[src/rtl/spi_flash_arbiter.sv]
`default_nettype none
// ============================================================================
// Module   : spi_flash_arbiter
// Purpose  : Shares one SPI flash bus between two masters. Master 0 is the
//            DFU flash programmer and master 1 is a secondary reader. The bus
//            is granted to one master at a time with round-robin tie
//            breaking. While a master holds the grant, its SPI signals are
//            routed straight to the pins. Between grants the bus is parked
//            (csel high) for GUARD_CYCLES cycles.
//
// Parameters:
//   GUARD_CYCLES   - parked cycles between consecutive grants (1..255)
//   TIMEOUT_CYCLES - maximum cycles a single grant may be held (1..65535);
//                    only active when SPI_ARB_TIMEOUT_EN is defined
//
// Ports:
//   clk, reset               - system clock, async active-high reset
//   m0_req / m1_req          - bus request, held for the whole transaction
//   m0_gnt / m1_gnt          - grant, decoded from the state register
//   m0_csel/m0_sck/m0_mosi   - master 0 SPI outputs (csel active low)
//   m1_csel/m1_sck/m1_mosi   - master 1 SPI outputs (csel active low)
//   m0_miso / m1_miso        - flash data back to the granted master, else 0
//   spi_csel/spi_clk/spi_mosi- flash pins, parked as 1/0/0 when not granted
//   spi_miso                 - flash data pin
//   busy                     - high whenever the arbiter is not idle
//   timeout_err              - one-cycle pulse when the watchdog revokes
//
// Build option:
//   SPI_ARB_TIMEOUT_EN - enables the grant-hold watchdog with lockout.
//                        Undefined: grants are held indefinitely and
//                        timeout_err is tied low.
//
// Revision : 1.0 - initial release
// ============================================================================
module spi_flash_arbiter #(
  parameter int unsigned GUARD_CYCLES   = 4,
  parameter int unsigned TIMEOUT_CYCLES = 65535
) (
  input  logic clk,
  input  logic reset,
  input  logic m0_req,
  input  logic m1_req,
  output logic m0_gnt,
  output logic m1_gnt,
  input  logic m0_csel,
  input  logic m1_csel,
  input  logic m0_sck,
  input  logic m1_sck,
  input  logic m0_mosi,
  input  logic m1_mosi,
  output logic m0_miso,
  output logic m1_miso,
  output logic spi_csel,
  output logic spi_clk,
  output logic spi_mosi,
  input  logic spi_miso,
  output logic busy,
  output logic timeout_err
);

  // --------------------------------------------------------------------------
  // Elaboration-time parameter range checks
  // --------------------------------------------------------------------------
  if ((GUARD_CYCLES < 1) || (GUARD_CYCLES > 255)) begin : g_bad_guard
    $error("spi_flash_arbiter: GUARD_CYCLES must be in 1..255");
  end

  if ((TIMEOUT_CYCLES < 1) || (TIMEOUT_CYCLES > 65535)) begin : g_bad_timeout
    $error("spi_flash_arbiter: TIMEOUT_CYCLES must be in 1..65535");
  end

  // --------------------------------------------------------------------------
  // State encoding
  // --------------------------------------------------------------------------
  typedef enum logic [1:0] {
    S_IDLE  = 2'd0,
    S_GNT0  = 2'd1,
    S_GNT1  = 2'd2,
    S_GUARD = 2'd3
  } state_t;

  // Guard counter counts down to 0, so it is loaded with one less than the
  // number of parked cycles wanted.
  localparam logic [7:0] c_GUARD_LOAD = 8'(GUARD_CYCLES - 1);

  state_t      r_state;
  state_t      w_state_nxt;
  logic        r_last;        // master granted most recently
  logic        w_last_nxt;
  logic [7:0]  r_guard_cnt;
  logic [7:0]  w_guard_cnt_nxt;

  logic        w_rel0;        // master 0 voluntarily releasing
  logic        w_rel1;        // master 1 voluntarily releasing
  logic        w_want0;       // master 0 eligible for a grant in IDLE
  logic        w_want1;       // master 1 eligible for a grant in IDLE
  logic        w_to0;         // watchdog revoking master 0
  logic        w_to1;         // watchdog revoking master 1

  // A grant is only released once the master has both dropped its request
  // and raised chip-select, so a late req drop never cuts a command short.
  assign w_rel0 = ~m0_req & m0_csel;
  assign w_rel1 = ~m1_req & m1_csel;

`ifdef SPI_ARB_TIMEOUT_EN
  // --------------------------------------------------------------------------
  // Grant-hold watchdog
  // --------------------------------------------------------------------------
  // The counter holds the number of completed cycles in the current grant.
  // Revoking when it equals TIMEOUT_CYCLES-1 makes the edge that ends the
  // TIMEOUT_CYCLES-th granted cycle the one that parks the bus.
  localparam logic [15:0] c_HOLD_LIMIT = 16'(TIMEOUT_CYCLES - 1);

  logic [15:0] r_hold_cnt;
  logic        r_lock0;       // master 0 locked out after a timeout
  logic        r_lock1;       // master 1 locked out after a timeout
  logic        r_timeout_err;
  logic        w_in_gnt;
  logic        w_hold_expired;

  assign w_in_gnt       = (r_state == S_GNT0) || (r_state == S_GNT1);
  assign w_hold_expired = (r_hold_cnt == c_HOLD_LIMIT);

  // A voluntary release in the same cycle takes priority, so no error is
  // flagged for a master that finished just in time.
  assign w_to0 = (r_state == S_GNT0) && w_hold_expired && !w_rel0;
  assign w_to1 = (r_state == S_GNT1) && w_hold_expired && !w_rel1;

  assign w_want0 = m0_req & ~r_lock0;
  assign w_want1 = m1_req & ~r_lock1;

  always_ff @(posedge clk or posedge reset) begin
    if (reset) begin
      r_hold_cnt    <= '0;
      r_lock0       <= 1'b0;
      r_lock1       <= 1'b0;
      r_timeout_err <= 1'b0;
    end else begin
      // Clears whenever no grant is held, so each grant starts from zero.
      r_hold_cnt    <= w_in_gnt ? (r_hold_cnt + 16'd1) : 16'd0;
      r_timeout_err <= w_to0 | w_to1;

      // Lockout persists until the offending master drops req for a cycle.
      if (w_to0) begin
        r_lock0 <= 1'b1;
      end else if (!m0_req) begin
        r_lock0 <= 1'b0;
      end

      if (w_to1) begin
        r_lock1 <= 1'b1;
      end else if (!m1_req) begin
        r_lock1 <= 1'b0;
      end
    end
  end

  assign timeout_err = r_timeout_err;
`else
  assign w_to0       = 1'b0;
  assign w_to1       = 1'b0;
  assign w_want0     = m0_req;
  assign w_want1     = m1_req;
  assign timeout_err = 1'b0;
`endif

  // --------------------------------------------------------------------------
  // State register
  // --------------------------------------------------------------------------
  always_ff @(posedge clk or posedge reset) begin
    if (reset) begin
      r_state     <= S_IDLE;
      r_last      <= 1'b1;      // master 0 wins the first tie
      r_guard_cnt <= '0;
    end else begin
      r_state     <= w_state_nxt;
      r_last      <= w_last_nxt;
      r_guard_cnt <= w_guard_cnt_nxt;
    end
  end

  // --------------------------------------------------------------------------
  // Next-state logic
  // --------------------------------------------------------------------------
  always_comb begin
    w_state_nxt     = r_state;
    w_last_nxt      = r_last;
    w_guard_cnt_nxt = r_guard_cnt;

    case (r_state)
      S_IDLE: begin
        if (w_want0 && w_want1) begin
          // Tie: the master not granted most recently goes first.
          w_state_nxt = r_last ? S_GNT0 : S_GNT1;
        end else if (w_want0) begin
          w_state_nxt = S_GNT0;
        end else if (w_want1) begin
          w_state_nxt = S_GNT1;
        end
      end

      S_GNT0: begin
        if (w_rel0 || w_to0) begin
          w_state_nxt     = S_GUARD;
          w_last_nxt      = 1'b0;
          w_guard_cnt_nxt = c_GUARD_LOAD;
        end
      end

      S_GNT1: begin
        if (w_rel1 || w_to1) begin
          w_state_nxt     = S_GUARD;
          w_last_nxt      = 1'b1;
          w_guard_cnt_nxt = c_GUARD_LOAD;
        end
      end

      S_GUARD: begin
        // Requests arriving here stay pending and are arbitrated in IDLE.
        if (r_guard_cnt == 8'd0) begin
          w_state_nxt = S_IDLE;
        end else begin
          w_guard_cnt_nxt = r_guard_cnt - 8'd1;
        end
      end

      default: begin
        w_state_nxt = S_IDLE;
      end
    endcase
  end

  // --------------------------------------------------------------------------
  // Outputs
  // --------------------------------------------------------------------------
  // Grants come straight from the state register: no path from req to gnt,
  // and an asynchronous reset drops them without waiting for a clock edge.
  assign m0_gnt = (r_state == S_GNT0);
  assign m1_gnt = (r_state == S_GNT1);
  assign busy   = (r_state != S_IDLE);

  // Pin routing is purely combinational so the SPI path adds no latency.
  always_comb begin
    spi_csel = 1'b1;
    spi_clk  = 1'b0;
    spi_mosi = 1'b0;
    m0_miso  = 1'b0;
    m1_miso  = 1'b0;

    case (r_state)
      S_GNT0: begin
        spi_csel = m0_csel;
        spi_clk  = m0_sck;
        spi_mosi = m0_mosi;
        m0_miso  = spi_miso;
      end
      S_GNT1: begin
        spi_csel = m1_csel;
        spi_clk  = m1_sck;
        spi_mosi = m1_mosi;
        m1_miso  = spi_miso;
      end
      default: begin
      end
    endcase
  end

endmodule
`default_nettype wire

[config.mk]
export PLATFORM = asap7
export DESIGN_NAME = spi_flash_arbiter
export DESIGN_NICKNAME = d
export VERILOG_FILES = /design/src/rtl/spi_flash_arbiter.sv
export SDC_FILE = /design/constraint.sdc
export NUM_CORES = 1
export LEC_CHECK = 0
export ABC_CLOCK_PERIOD_IN_PS = 320
export BUFFER_PORTS_ARGS = -buffer_cell BUFx2_ASAP7_75t_R
export CORE_MARGIN = 1
export CORE_UTILIZATION = 30
export CORNER = TC
export CTS_CLUSTER_SIZE = 14
export DETAILED_ROUTE_END_ITERATION = 6
export PLACE_DENSITY_LB_ADDON = 0.3
export SETUP_SLACK_MARGIN = 20.0
export SLEW_MARGIN = 25
export SYNTH_ARGS = -nofsm -noshare
export SYNTH_HDL_FRONTEND = slang
export SYNTH_SLANG_ARGS = --single-unit
[constraint.sdc]
# times in ps, capacitances in fF
create_clock -name clk -period 320 [get_ports clk]
set_input_delay 32 -clock clk [delete_from_list [all_inputs] [get_ports clk]]
set_output_delay 32 -clock clk [all_outputs]
set_load 1 [all_outputs]
[asap7_excerpts/config.mk]
# Some lines of asap7/config.mk
# The design's config.mk overrides what is set with ?=.
export DONT_USE_CELLS          = *x1p*_ASAP7* *xp*_ASAP7*
export DONT_USE_CELLS          += SDF* ICG*
export IO_PLACER_H             ?= M4
export IO_PLACER_V             ?= M5
export PLACE_DENSITY ?= 0.60
export MIN_ROUTING_LAYER       ?= M2
export MIN_CLK_ROUTING_LAYER   ?= M4
export MAX_ROUTING_LAYER       ?= M7
[asap7_excerpts/tech.lef]
# Some lines of asap7/lef/asap7_tech_1x_201209.lef
LAYER M2
  TYPE ROUTING ;
  DIRECTION HORIZONTAL ;
  WIDTH 0.018 ;
  PITCH 0.045 0.036 ;
END M2
LAYER M3
  TYPE ROUTING ;
  DIRECTION VERTICAL ;
  PITCH 0.036 ;
  WIDTH 0.018 ;
END M3
LAYER M4
  TYPE ROUTING ;
  DIRECTION HORIZONTAL ;
  PITCH 0.048 ;
  WIDTH 0.024 ;
END M4
LAYER M5
  TYPE ROUTING ;
  DIRECTION VERTICAL ;
  PITCH 0.048 ;
  WIDTH 0.024 ;
END M5
LAYER M6
  TYPE ROUTING ;
  DIRECTION HORIZONTAL ;
  PITCH 0.064 ;
  WIDTH 0.032 ;
END M6
LAYER M7
  TYPE ROUTING ;
  DIRECTION VERTICAL ;
  PITCH 0.064 ;
  WIDTH 0.032 ;
  TYPE ROUTING ;
  DIRECTION VERTICAL ;
END M7
# Some lines of asap7/lef/asap7sc7p5t_28_R_1x_220121a.lef
SITE asap7sc7p5t
  CLASS CORE ;
  SIZE 0.054 BY 0.270 ;
END asap7sc7p5t
[asap7_excerpts/setRC.tcl]
# Some lines of asap7/setRC.tcl
# Resistance in kohm and capacitance in fF, per um of wire. Final timing uses extracted values instead.
set_layer_rc -layer M2 -resistance 4.62311E-02 -capacitance 1.84542E-01
set_layer_rc -layer M3 -resistance 3.63251E-02 -capacitance 1.53955E-01
set_layer_rc -layer M4 -resistance 2.03083E-02 -capacitance 1.89434E-01
set_layer_rc -layer M5 -resistance 1.93005E-02 -capacitance 1.71593E-01
set_layer_rc -layer M6 -resistance 1.18619E-02 -capacitance 1.76146E-01
set_layer_rc -layer M7 -resistance 1.25311E-02 -capacitance 1.47030E-01
set_wire_rc -signal -resistance 3.23151E-02 -capacitance 1.73323E-01
set_wire_rc -clock -resistance 5.13971E-02 -capacitance 1.44549E-01
[asap7_excerpts/cells.lib]
/* An excerpt, not the whole library; the values are those that the flow read. It holds, for a
   selection of cell families, the type with the most instances after synthesis of run 1. Some cells
   of the worst setup path after layout of run 1 are included. Some of that path's arcs have their
   delay table, with only the index points near the path's slews and loads. Where several tables fit
   an arc's edges, the slowest sets its delay; tables that set no delay on this path are left out.
   Further tables are examples, with their first few index points only. All files have the units and
   conditions of the first. Other cells, attributes and tables are omitted. */
/* asap7/lib/NLDM/asap7sc7p5t_AO_RVT_TT_nldm_211120.lib.gz */
library (asap7sc7p5t_AO_RVT_TT_nldm_211120) {
  delay_model : table_lookup;
  capacitive_load_unit (1,ff);
  leakage_power_unit : "1pW";
  time_unit : "1ps";
  voltage_unit : "1V";
  input_threshold_pct_fall : 50;
  input_threshold_pct_rise : 50;
  nom_temperature : 25;
  nom_voltage : 0.7;
  output_threshold_pct_fall : 50;
  output_threshold_pct_rise : 50;
  slew_lower_threshold_pct_fall : 10;
  slew_lower_threshold_pct_rise : 10;
  slew_upper_threshold_pct_fall : 90;
  slew_upper_threshold_pct_rise : 90;
  operating_conditions (PVT_0P7V_25C) {
    process : 1;
    temperature : 25;
    voltage : 0.7;
  }
  lu_table_template (delay_template_7x7_x1) {
    variable_1 : input_net_transition;
    variable_2 : total_output_net_capacitance;
  }
  cell (AO22x1_ASAP7_75t_R) {
    area : 0.13122;
    pin (Y) {
      direction : output;
      function : "(A1 * A2) + (B1 * B2)";
      timing () {
        related_pin : "B1";
        timing_sense : positive_unate;
        timing_type : combinational;
        when : "(!A1 * A2 * B2)";
        cell_fall (delay_template_7x7_x1) {
          index_1 ("10, 20");
          index_2 ("0.72, 1.44, 2.88");
          values ( \
            "26.1323, 29.4411, 35.0247", \
            "29.4518, 32.7635, 38.3066" \
          );
        }
      }
    }
    pin (A1) {
      direction : input;
      capacitance : 0.373286;
    }
    pin (A2) {
      direction : input;
      capacitance : 0.408576;
    }
    pin (B1) {
      direction : input;
      capacitance : 0.396932;
    }
    pin (B2) {
      direction : input;
      capacitance : 0.423442;
    }
  }
}
/* asap7/lib/NLDM/asap7sc7p5t_INVBUF_RVT_TT_nldm_220122.lib.gz */
library (asap7sc7p5t_INVBUF_RVT_TT_nldm_211120) {
  lu_table_template (delay_template_7x7_x1) {
    variable_1 : input_net_transition;
    variable_2 : total_output_net_capacitance;
  }
  cell (BUFx2_ASAP7_75t_R) {
    area : 0.0729;
    pin (Y) {
      direction : output;
      function : "A";
      timing () {
        related_pin : "A";
        timing_sense : positive_unate;
        timing_type : combinational;
        cell_fall (delay_template_7x7_x1) {
          index_1 ("10, 20");
          index_2 ("1.44, 2.88, 5.76");
          values ( \
            "20.1543, 23.2247, 28.4881", \
            "23.8343, 26.8191, 32.0155" \
          );
        }
      }
    }
    pin (A) {
      direction : input;
      capacitance : 0.534279;
    }
  }
  cell (INVx1_ASAP7_75t_R) {
    area : 0.04374;
    leakage_power () {
      value : 51.1588;
    }
    pin (Y) {
      direction : output;
      function : "!A";
      timing () {
        related_pin : "A";
        timing_sense : negative_unate;
        timing_type : combinational;
        cell_fall (delay_template_7x7_x1) {
          index_1 ("80, 160");
          index_2 ("2.88, 5.76");
          values ( \
            "33.1966, 47.1425", \
            "44.3655, 63.7283" \
          );
        }
      }
    }
    pin (A) {
      direction : input;
      capacitance : 0.619928;
    }
  }
}
/* asap7/lib/NLDM/asap7sc7p5t_OA_RVT_TT_nldm_211120.lib.gz */
library (asap7sc7p5t_OA_RVT_TT_nldm_211120) {
  power_lut_template (power_template_7x7_x1) {
    variable_1 : input_transition_time;
    variable_2 : total_output_net_capacitance;
  }
  cell (OA21x2_ASAP7_75t_R) {
    area : 0.10206;
    leakage_power () {
      value : 177.822;
    }
    pin (Y) {
      direction : output;
      function : "(A1 * B) + (A2 * B)";
      internal_power () {
        related_pin : "B";
        when : "(!A1 * A2)";
        rise_power (power_template_7x7_x1) {
          index_1 ("5, 10");
          index_2 ("1.44, 2.88, 5.76");
          values ( \
            "0.171632, 0.179926, 0.188341", \
            "0.167973, 0.176017, 0.184647" \
          );
        }
      }
    }
    pin (A1) {
      direction : input;
      capacitance : 0.554684;
    }
    pin (A2) {
      direction : input;
      capacitance : 0.584891;
    }
    pin (B) {
      direction : input;
      capacitance : 0.572654;
    }
  }
}
/* asap7/lib/NLDM/asap7sc7p5t_SEQ_RVT_TT_nldm_220123.lib */
library (asap7sc7p5t_SEQ_RVT_TT_nldm_220123) {
  lu_table_template (delay_template_7x7) {
    variable_1 : input_net_transition;
    variable_2 : total_output_net_capacitance;
  }
  power_lut_template (passive_power_template_7x1) {
    variable_1 : input_transition_time;
  }
  cell (DFFASRHQNx1_ASAP7_75t_R) {
    area : 0.37908;
    leakage_power () {
      value : 288.555;
    }
    pin (QN) {
      direction : output;
      function : "IQN";
      timing () {
        related_pin : "CLK";
        timing_sense : non_unate;
        timing_type : rising_edge;
        cell_rise (delay_template_7x7) {
          index_1 ("20, 40, 80");
          index_2 ("2.88, 5.76, 11.52");
          values ( \
            "70.0939, 84.197, 108.496", \
            "75.668, 89.7751, 114.05", \
            "83.5705, 97.6775, 121.97" \
          );
        }
      }
    }
    pin (CLK) {
      direction : input;
      capacitance : 0.462899;
      internal_power () {
        when : "(!D * !RESETN * !SETN * !QN)";
        rise_power (passive_power_template_7x1) {
          index_1 ("5, 10");
          values ( \
            "0.267014, 0.264108" \
          );
        }
      }
    }
    pin (D) {
      direction : input;
      capacitance : 0.561679;
    }
    pin (RESETN) {
      direction : input;
      capacitance : 0.73979;
    }
    pin (SETN) {
      direction : input;
      capacitance : 1.07945;
    }
    ff (IQN,IQNN) {
      clear : "!SETN";
      clocked_on : "CLK";
      next_state : "!D";
      preset : "!RESETN";
    }
  }
}
/* asap7/lib/NLDM/asap7sc7p5t_SIMPLE_RVT_TT_nldm_211120.lib.gz */
library (asap7sc7p5t_SIMPLE_RVT_TT_nldm_211120) {
  lu_table_template (delay_template_7x7_x1) {
    variable_1 : input_net_transition;
    variable_2 : total_output_net_capacitance;
  }
  cell (AND2x2_ASAP7_75t_R) {
    area : 0.08748;
    pin (Y) {
      direction : output;
      function : "(A * B)";
      timing () {
        related_pin : "A";
        timing_sense : positive_unate;
        timing_type : combinational;
        cell_fall (delay_template_7x7_x1) {
          index_1 ("20, 40, 80");
          index_2 ("1.44, 2.88");
          values ( \
            "25.4196, 28.5315", \
            "32.0602, 35.2617", \
            "42.0096, 45.4473" \
          );
        }
      }
    }
    pin (A) {
      direction : input;
      capacitance : 0.483326;
    }
    pin (B) {
      direction : input;
      capacitance : 0.526322;
    }
  }
  cell (AND3x1_ASAP7_75t_R) {
    area : 0.08748;
    leakage_power () {
      value : 100.76;
    }
    pin (Y) {
      direction : output;
      function : "(A * B * C)";
    }
    pin (A) {
      direction : input;
      capacitance : 0.589755;
    }
    pin (B) {
      direction : input;
      capacitance : 0.553015;
    }
    pin (C) {
      direction : input;
      capacitance : 0.55229;
    }
  }
}
## Cells and area after synthesis of run 1, for the excerpt's cell types

Cells by type:

| library cell | count | area of all instances (µm²) |
|---|---|---|
| DFFASRHQNx1 | 11 | 4.170 |
| INVx1 | 11 | 0.481 |
| OA21x2 | 7 | 0.714 |
| AND3x1 | 5 | 0.437 |
| AND2x2 | 4 | 0.350 |
| BUFx2 | 3 | 0.219 |
| AO22x1 | 2 | 0.262 |
| other types (19) | 39 | 4.199 |
| total | 82 | 10.833 |

## Worst setup path after layout of run 1, arc by arc

With extracted wires. A load is pins plus wire; the timer also models wire resistance, so a delay can differ from the table's value at that load.

- Kind: register to output
- Launch clock arrival: 40.2 ps

Arc by arc:

| library cell | arc | edge in and out | input wire delay (ps) | slew at the input (ps) | fanout | output load (fF) | arc delay (ps) |
|---|---|---|---|---|---|---|---|
| DFFASRHQNx1 | CLK to QN | rise to rise | 0.0 | 21.1 | 10 | 7.88 | 93.1 |
| INVx1 | A to Y | rise to fall | 0.5 | 83.8 | 4 | 3.12 | 34.8 |
| AND2x2 | A to Y | fall to fall | 0.2 | 40.5 | 4 | 2.73 | 35.0 |
| AO22x1 | B1 to Y | fall to fall | 0.2 | 16.7 | 1 | 0.69 | 28.2 |
| BUFx2 | A to Y | fall to fall | 0.1 | 10.9 | 1 | 1.18 | 19.9 |

- Arrival time: 252.3 ps
- Data required time: 288.0 ps
- Slack: 35.7 ps

==> metrics, run 1 <==
Post-synth top flop=DFFASRHQNx1; Synth Cell Area=between 10 and 15 um2; Worst Path Arrival=roughly 250 ps; Root Driver=BUFx2; Max clock buf depth=2; CTS Hold Buffers Added=0; Pre-Repair DR Iteration Count=2; Setup Viol. Count Final=0; global-route wire length before repair=339 um; Finished Cell Area=13.79 um2; P per Cell Area=between 15000 and 20000 nW/um2; filler instances=between 150 and 200; sequential share of the synthesized area=38.49%; Post-DRT Antenna Nets=0; register bit total from synthesis=11; Row Count=21; Post-Synthesis Cells=between 80 and 90; gp weighted congestion=between 0.4 and 0.5; Startpoint Class=flip-flop; Reg clk slew, reported paths=between 20 and 25 ps; vias=817; final WL=between 150 and 200 um; fin crit share=just under 90%; share of Yosys cell area claimed by the top area cell type=around two fifths; PostCTS Resize Cnt=0; largest net degree at the start of global routing=13; unrepaired setup endpoints after global routing=no; # diodes=0; YS warnings=1; nets=between 100 and 150; reg2reg end=r_guard_cnt[1]$_DFFE_PP0P_; Yosys top cell by area=DFFASRHQNx1; IO Port Bufs=18; H-tree depth=1; Synth top cells by count=DFFASRHQNx1, INVx1, OA21x2; Final min period=284.3 ps; Critical Path Fanout Max=10; Max Cap Viol=0; synth top area cells=DFFASRHQNx1, OA21x2, INVx1; Setup CP Type=reg -> out; TritonCTS clock tree=built; die height=roughly 8 um; Reg2Reg Setup Slack=56 ps; number of global-route vias before repair=784; Rel. slew slack=about 70%; initial DRC count=20; Cell Area, Placed=around 14 um2; Area Overhead vs Synth=27.32%; count of cell types in the netlist=26; Least-Margin Pin Slew=~97 ps; starting density of the core=32.16%; Max Freq=3.518 GHz; P_leak=8.671 nW; FFs w/ async S/R, synth=between 90% and 100%; DP HPWL=157.6 um; drt wl/cell=around 1.3 um; clk_skew=2.753 ps; TritonCTS Buffers=3; Worst setup EP type=primary output; critical path required time=between 200 and 300 ps; Setup Fix Bufs, Post-CTS=0; via density per instance=5.375; status=finished clean; Die W=approximately 8.0 um; R2R cell count=4; layout cell share with drive strength beyond 1=approximately two fifths; Mean Syn Cell Area=around 0.13 um2; Worst-Skew Late Latency=40 ps; Fin. Hold Viols=0; Final Max Slew Viols=0; drc violations=0; worst IR drop on VDD=between 0.003 and 0.004 V; FF-to-FF Start=r_state[1]$_DFFE_PP0P_; CORE AREA=about 34 um2; # IOs=20; total track usage=under 10%; die area=64.14 um2; GRT overflow=0; Worst Hold Class=in -> async; clock sinks=11; Fin Setup TNS=0 ps
==> routing by layer <==
metal	wire, um	global-route usage [%]
M2	76	8.998
M3	86	6.969
M4	22	1.823
M5	9	2.172
M6	0	0
M7	0	0
==> worst max-delay path, stage by stage (launching register included) <==
cell and delay [ps]:
DFFASRHQNx1 93, INVx1 35, AND2x2 35, AO22x1 28, BUFx2 20
==> state kept, by name, indices dropped and copies added, names as in the netlist <==
signal and cells:
r_guard_cnt 8, r_state 2, r_last 1
==> cell families (layout without fill, tap and decap cells) <==
kind of cell	count (synthesis)	count (layout)	synth area share (%)
XOR/XNOR	1	1	1.480
buffers and inverters	16	34	7.806
AND/OR/NAND/NOR	23	23	21.13
flip-flops	11	11	38.49
AO/OA/AOI/OAI	29	29	30.28
other	2	12	0.8075
==> report_power, final <==
part	internal [mW]	switching, mW	leakage, nW
clock	0.0126	0.0134	0.273
combinational	0.0791	0.0717	6.60
sequential	0.0557	0.0276	1.80
total	0.147	0.113	8.67
==> metrics by stage <==
step / utilization (%) / total power [mW] / hold slack, ps / setup WS [ps] / std cells
6_report: 40.95 / 0.2602 / 9.784 / 35.73 / 152
5_1_grt: 40.95 / 0.2724 / 10.81 / 22.66 / 152
4_1_cts: 40.95 / 0.2619 / 10.22 / 32.34 / 152
3_5_place_dp: 40.09 / 0.2357 / 57.64 / 59.38 / 148
3_3_place_gp: 40.09 / 0.2355 / 57.36 / 57.47 / 148
2_1_floorplan: - / 0.2145 / 34.20 / 73.38 / 92
==> area by class of cell <==
| type | instances | area (um2) | share of cell area, % |
|---|---|---|---|
| Sequential cell | 11 | 4.170 | 30.23 |
| Tap cell | 42 | 1.225 | 8.879 |
| Multi-Input combinational cell | 53 | 5.730 | 41.54 |
| Inverter | 12 | 0.5395 | 3.911 |
| Tie cell | 12 | 0.5249 | 3.805 |
| Timing Repair Buffer | 18 | 1.312 | 9.514 |
| Clock buffer | 4 | 0.2916 | 2.114 |
==> cell usage in the layout (no fill, tap or decap) <==
| master | instances |
|---|---|
| OR3x1 | 3 |
| AO22x1 | 2 |
| INVx1 | 11 |
| OR2x4 | 1 |
| NAND2x1 | 2 |
| AND4x2 | 1 |
| OR2x2 | 1 |
| AO21x1 | 5 |
| OA21x2 | 7 |
| NOR2x1 | 4 |
| AND4x1 | 1 |
| AND5x2 | 1 |
| TIEHIx1 | 11 |
| BUFx2 | 22 |
| OA211x2 | 3 |
| XOR2x2 | 1 |
| AOI21x1 | 4 |
| OAI22x1 | 1 |
| TIELOx1 | 1 |
| AOI22x1 | 3 |
| OAI21x1 | 4 |
| AND2x2 | 4 |
| INVx2 | 1 |
| DFFASRHQNx1 | 11 |
| AND3x1 | 5 |
==> worst max-delay path by stage <==
stage	startpoint	to	slack, ps	cells after the start
global route	r_state[0]$_DFFE_PP0P_	spi_mosi	23	4
finish	r_state[0]$_DFFE_PP0P_	spi_mosi	36	4
floorplan	r_guard_cnt[2]$_DFFE_PP0P_	r_guard_cnt[0]$_DFFE_PP0P_	73	5
CTS	r_state[0]$_DFFE_PP0P_	spi_mosi	32	4
detailed placement	r_state[1]$_DFFE_PP0P_	r_guard_cnt[1]$_DFFE_PP0P_	59	4
global placement	r_state[1]$_DFFE_PP0P_	r_guard_cnt[1]$_DFFE_PP0P_	57	4
Note: power is estimated with default switching activity, not from simulation.
==> run 2, diff against run 1 <==
CORE_MARGIN = 1.5   (was 1)
SETUP_SLACK_MARGIN = 50.0   (was 20.0)
==> run 2 against run 1 <==
Effect of this change: worst hold slack got worse by 0.14 ps; largest power group unchanged; clock skew fell by 0.14 ps; utilization rose by 0.40 points; highest routed layer unchanged; critical endpoint is now r_guard_cnt[0]$_DFFE_PP0P_; critical path depth rose by 1.
==> metrics, run 2 (synthesis gave the netlist of run 1 again) <==
status=finished clean; drt wl/cell=1.348 um (+5.6%); CTS Hold Buffers Added=0 (unchanged); Slowest cell on crit path=DFFASRHQNx1; worst IR drop on VDD=0.003126 V (-8.1%); layout cell share with drive strength beyond 1=39.82% (+1.6 points); Post-DRT Antenna Nets=0 (unchanged); initial DRC count=22 (+10%); worst hold slack=9.646 ps (-0.1374 ps); Final Max Slew Viols=0 (unchanged); Fin. Hold Viols=0 (unchanged); Final Instance Count excl. Fillers=155 (+2.0%); CORE AREA=33.99 um2 (+0.91%); Cell Area, Placed=13.50 um2 (unchanged); Root Driver=BUFx2; Least-Margin Pin Slew=95.53 ps (-1.386 ps); Fin Setup TNS=0 ps (unchanged); Pre-Repair DR Iteration Count=2 (unchanged); IO Port Bufs=18 (unchanged); Reg with most FFs=r_guard_cnt; Setup CP Type=reg -> reg; via density per instance=5.077 (-5.5%); filler instances=190 (+12%); Worst-Skew Late Latency=40 ps (about the same); clock sinks=11 (unchanged); most frequent cells in the layout=BUFx2, INVx1, DFFASRHQNx1, TIEHIx1, OA21x2; Finished Cell Area=14.06 um2 (+1.9%); critical path required time=346 ps (+58 ps); Critical Path Fanout Max=6 (-4); FF+latch area=4.170 um2 (unchanged); largest net degree at the start of global routing=12 (-1); most common cell after layout, fill and taps aside=BUFx2; clk_skew=2.617 ps (-0.1364 ps); total track usage=3.453% (-0.57 points); placed cell count=148 (unchanged); DP HPWL=165.5 um (+5.0%); TritonCTS clock tree=built; Final min period=256.4 ps (-27.90 ps); Largest register FFs=8 (unchanged); nets=125 (+2.5%); Max Freq=3.901 GHz (+11%); vias=787 (-3.7%); Area Overhead vs Synth=29.74%; Max clock buf depth=2 (unchanged); final WL=209 um (+7.7%); # diodes=0 (unchanged); Worst Hold Class=in -> async; H-tree depth=1 (unchanged); Die W=9.009 um (+12%); crit path buf inv count=0 (-2); worst-path cell chain=AND5x2 -> AND4x2 -> OR2x4 -> AND2x2 -> AO21x1; die area=81.16 um2 (+27%); number of global-route vias before repair=785 (+0.13%); Setup Viol. Count Final=0 (unchanged); Startpoint Class=flip-flop; CP max stage delay=80 ps (-13 ps); Multi-input gate area=5.730 um2 (unchanged); P_leak=8.987 nW (+3.6%); PostCTS Resize Cnt=0 (unchanged); global-route wire length before repair=346 um (+2.1%); Max Cap Viol=0 (unchanged); biggest registers after layout=r_guard_cnt: 8 flops, r_state: 2 flops, r_last: 1 flops; unrepaired setup endpoints after global routing=no; die height=9.009 um (+12%); delay-heaviest family, CP=simple AND/OR/NAND/NOR gates; TritonCTS Buffers=3 (unchanged); gp weighted congestion=0.4941 (+2.4%); Worst setup EP type=flip-flop; starting density of the core=31.87% (-0.29 points); Rel. slew slack=70.15% (+0.43 points); Reg clk slew, reported paths=21 ps (about the same); fin crit share=80.12% (-8.7 points); Worst Path Arrival=282 ps (+30 ps); # IOs=20 (unchanged); Row Count=21 (unchanged); GRT overflow=0 (unchanged); P per Cell Area=19110 nW/um2 (+1.3%); drc violations=0 (unchanged)
[run 2: cell type report]
class                      count  share of cell area, %
tap                           42                  8.714
clock buffer                   4                  2.075
sequential                    11                  29.67
multi-input combinational     53                  40.77
timing repair buffer          21                  11.20
tie                           12                  3.734
inverter                      12                  3.838
[run 2: final timing paths]
path | start | endpoint | slack, ps | cells past startpoint
worst max-delay path | r_guard_cnt[0]$_DFFE_PP0P_ | r_guard_cnt[0]$_DFFE_PP0P_ | 64 | 5
worst min-delay path | reset | r_state[0]$_DFFE_PP0P_ | 10 | 2
worst max register to register | r_guard_cnt[0]$_DFFE_PP0P_ | r_guard_cnt[0]$_DFFE_PP0P_ | 64 | 5
worst min register to register | r_guard_cnt[4]$_DFFE_PP0P_ | r_guard_cnt[4]$_DFFE_PP0P_ | 58 | 1
max in group asynchronous | reset | r_last$_DFFE_PP1P_ | 262 | 2
min in group clk | m1_req | r_last$_DFFE_PP1P_ | 26 | 3
[run 2: power by group]
group          switching [mW]  internal, mW
Combinational          0.0815        0.0857
Sequential             0.0198        0.0557
Clock                  0.0133        0.0126
[run 2: repair_timing]
action	4_1_cts	5_1_grt
setup buffers	3	0
setup endpoints to repair	3	0
hold endpoints to repair	0	0
[run 2: stage by stage]
| step | power [mW] | util, % | setup WS (ps) |
|---|---|---|---|
| 2_1_floorplan | 0.2145 | - | 73.38 |
| 3_3_place_gp | 0.2356 | 39.73 | 58.29 |
| 3_5_place_dp | 0.2365 | 39.73 | 58.48 |
| 4_1_cts | 0.2714 | 41.36 | 63.21 |
| 5_1_grt | 0.2820 | 41.36 | 58.72 |
| 6_report | 0.2687 | 41.36 | 63.63 |
[run 2: worst register-to-register path, delay by kind of cell (launching register included)]
kind / cells / stage delay (ps)
AND/OR/NAND/NOR: 4 / 147
AO/OA/AOI/OAI: 1 / 15
flip-flops: 1 / 80
[run 2: per-layer routing]
metal	track usage [%]	part of all wire [%]	wire length (um)	vias to the layer above
M7	0	0	0	-
M6	0	0	0	0
M5	2.146	5.3	11	0
M4	1.551	9.6	20	9
M3	6.027	42	88	35
M2	7.431	43	89	413
M1	-	-	-	330
==> run 3, diff against run 2 <==
ABC_CLOCK_PERIOD_IN_PS = 230   (was 320)
clock period = 230 ps   (was 320 ps; I/O delays follow)
==> run 3 against run 2 <==
Effect of this change: design area grew 21%; sequential power grew 21%; global-route usage grew 0.55 points; clock power grew 40%; critical path depth is the same; critical path type is now reg -> out; count of clock-buffer cells in the layout is the same; first-iteration DRC count shrank 23%; the run now ends with negative setup slack unresolved; sequential share of layout area shrank 5.2 points; final cell count grew 14%; worst hold slack lost 9.1 ps; die area is the same; combinational power grew 130%; largest power group unchanged.
==> metrics, run 3 (synthesis gave the netlist of run 1 again) <==
Setup Viol. Count Final=8 (+8); Top Usage Layer GRT=M3; Reg clk slew, reported paths=21 ps (about the same); Critical Path Fanout Max=4 (-2); Area Overhead vs Synth=57.33%; Max Freq=around 4.2 GHz; # IOs=20 (unchanged); CORE AREA=33.99 um2 (unchanged); H-tree depth=1 (unchanged); failing checks=negative setup slack; Setup CP Type=reg -> out; via density per instance=5.220 (+2.8%); final setup margin=-7.598 ps (-71.23 ps); clock sinks=11 (unchanged); Slowest cell on crit path=DFFASRHQNx1; die height=9.009 um (unchanged); number of global-route vias before repair=897 (+14%); Final min period=between 200 and 250 ps; GRT overflow=0 (unchanged); fin crit share=103.3%; # diodes=0 (unchanged); clk_skew=2.546 ps (-0.07027 ps); CP max stage delay=66 ps (-15 ps); M4 GRT Util=1.241% (-0.31 points); initial DRC count=17 (-23%); Worst-Skew Late Latency=40 ps (about the same); starting density of the core=31.87% (unchanged); TritonCTS Buffers=3 (unchanged); Reg with most FFs=r_guard_cnt; critical path required time=207 ps (-139 ps); unrepaired setup endpoints after global routing=yes; final WL=244 um (+17%); Post-DRT Antenna Nets=0 (unchanged); Final Max Slew Viols=0 (unchanged); Fin. Hold Viols=0 (unchanged); Worst setup EP type=primary output; Cell Area, Placed=14.70 um2 (+8.9%); most common cell after layout, fill and taps aside=BUFx3; worst-path cell chain=BUFx3 -> BUFx6f -> AND2x4 -> AO22x2 -> BUFx3; global routing usage on M3=8.287% (+2.3 points); Tot Pwr=0.5112 mW (+90%); crit path launch=r_state[0]$_DFFE_PP0P_; Row Count=21 (unchanged); Root Driver=BUFx2; gp weighted congestion=0.5057 (+2.3%); Worst path most repeated cell=BUFx3; Final Instance Count excl. Fillers=177 (+14%); layout cell share with drive strength beyond 1=54.81% (+15 points); FF-to-FF Start=r_state[0]$_DFFE_PP0P_; drt wl/cell=1.379 um (+2.2%); Startpoint Class=flip-flop; crit path buf inv count=3 (+3); Rel. slew slack=69.79% (-0.36 points); IO Port Bufs=18 (unchanged); most frequent cells in the layout=BUFx3, BUFx2, DFFASRHQNx1, TIEHIx1, INVx1; biggest registers after layout=r_guard_cnt: 8 flops, r_state: 2 flops, r_last: 1 flops; Worst Hold Class=in -> async; TritonCTS clock tree=built; delay-heaviest family, CP=flip-flops; worst IR drop on VDD=0.006048 V (+93%); grt M2 use=8.107% (+0.68 points); Pre-Repair DR Iteration Count=2 (unchanged); drc violations=0 (unchanged); P per Cell Area=30000 nW/um2 (+57%); vias=924 (+17%); CTS Hold Buffers Added=0 (unchanged); die area=81.16 um2 (unchanged); placed cell count=161 (+8.8%); Worst Path Arrival=215 ps (-67 ps); Largest register FFs=8 (unchanged); nets=147 (+18%); global-route wire length before repair=403 um (+16%); Max clock buf depth=2 (unchanged); largest net degree at the start of global routing=12 (unchanged); P_leak=13.63 nW (+52%); Die W=9.009 um (unchanged); Max Cap Viol=0 (unchanged); status=finished, violations left; Finished Cell Area=17.04 um2 (+21%); Least-Margin Pin Slew=96.67 ps (+1.143 ps); DP HPWL=197.6 um (+19%); total track usage=4.004% (+0.55 points)
==> run 3: worst paths after layout <==
path	to	slack, ps	cells after the start
min	r_state[1]$_DFFE_PP0P_	0.5	2
min in group clk	r_state[0]$_DFFE_PP0P_	33	4
min reg2reg	r_last$_DFFE_PP1P_	61	1
max	spi_mosi	-8	5
max reg2reg	r_guard_cnt[1]$_DFFE_PP0P_	-7	6
max in group asynchronous	r_last$_DFFE_PP1P_	181	2
==> run 3: final cells by class <==
class                   count  area [um2]
tie cells                  12      0.5249
fillers                   193       16.94
flip-flops and latches     11       4.170
clock buffers               4      0.2916
repair buffers             43       3.995
well taps                  42       1.225
inverters                  12      0.5832
multi-input cells          53       6.255
==> run 3: report_power, final <==
group          leakage (nW)  internal, mW  switching, mW
combinational          11.6         0.222          0.162
sequential             1.80        0.0774         0.0137
clock                 0.273        0.0176         0.0189
==> run 3: timing repair <==
action	CTS	global route
setup buffers	10	2
resized for setup	22	8
pin swaps	12	5
endpoints found under the setup margin	19	19
==> run 3: per-layer routing <==
metal / vias to the layer above / wire length [um]
M1: 374 / -
M6: 0 / 0
M3: 32 / 120
M7: - / 0
M4: 7 / 16
M5: 0 / 8
M2: 511 / 98
==> run 3: metrics by stage <==
stage | hold WS [ps] | util (%) | worst slack [ps] | setup TNS [ps]
3_5_place_dp | 48.31 | 43.24 | -4.270 | -16.57
3_3_place_gp | 48.79 | 43.24 | -1.045 | -1.641
5_1_grt | 2.024 | 50.15 | -14.38 | -94.64
4_1_cts | 1.125 | 48.65 | -8.484 | -37.36
2_1_floorplan | 25.20 | - | -15.67 | -69.04
6_report | 0.4971 | 50.15 | -7.598 | -33.14
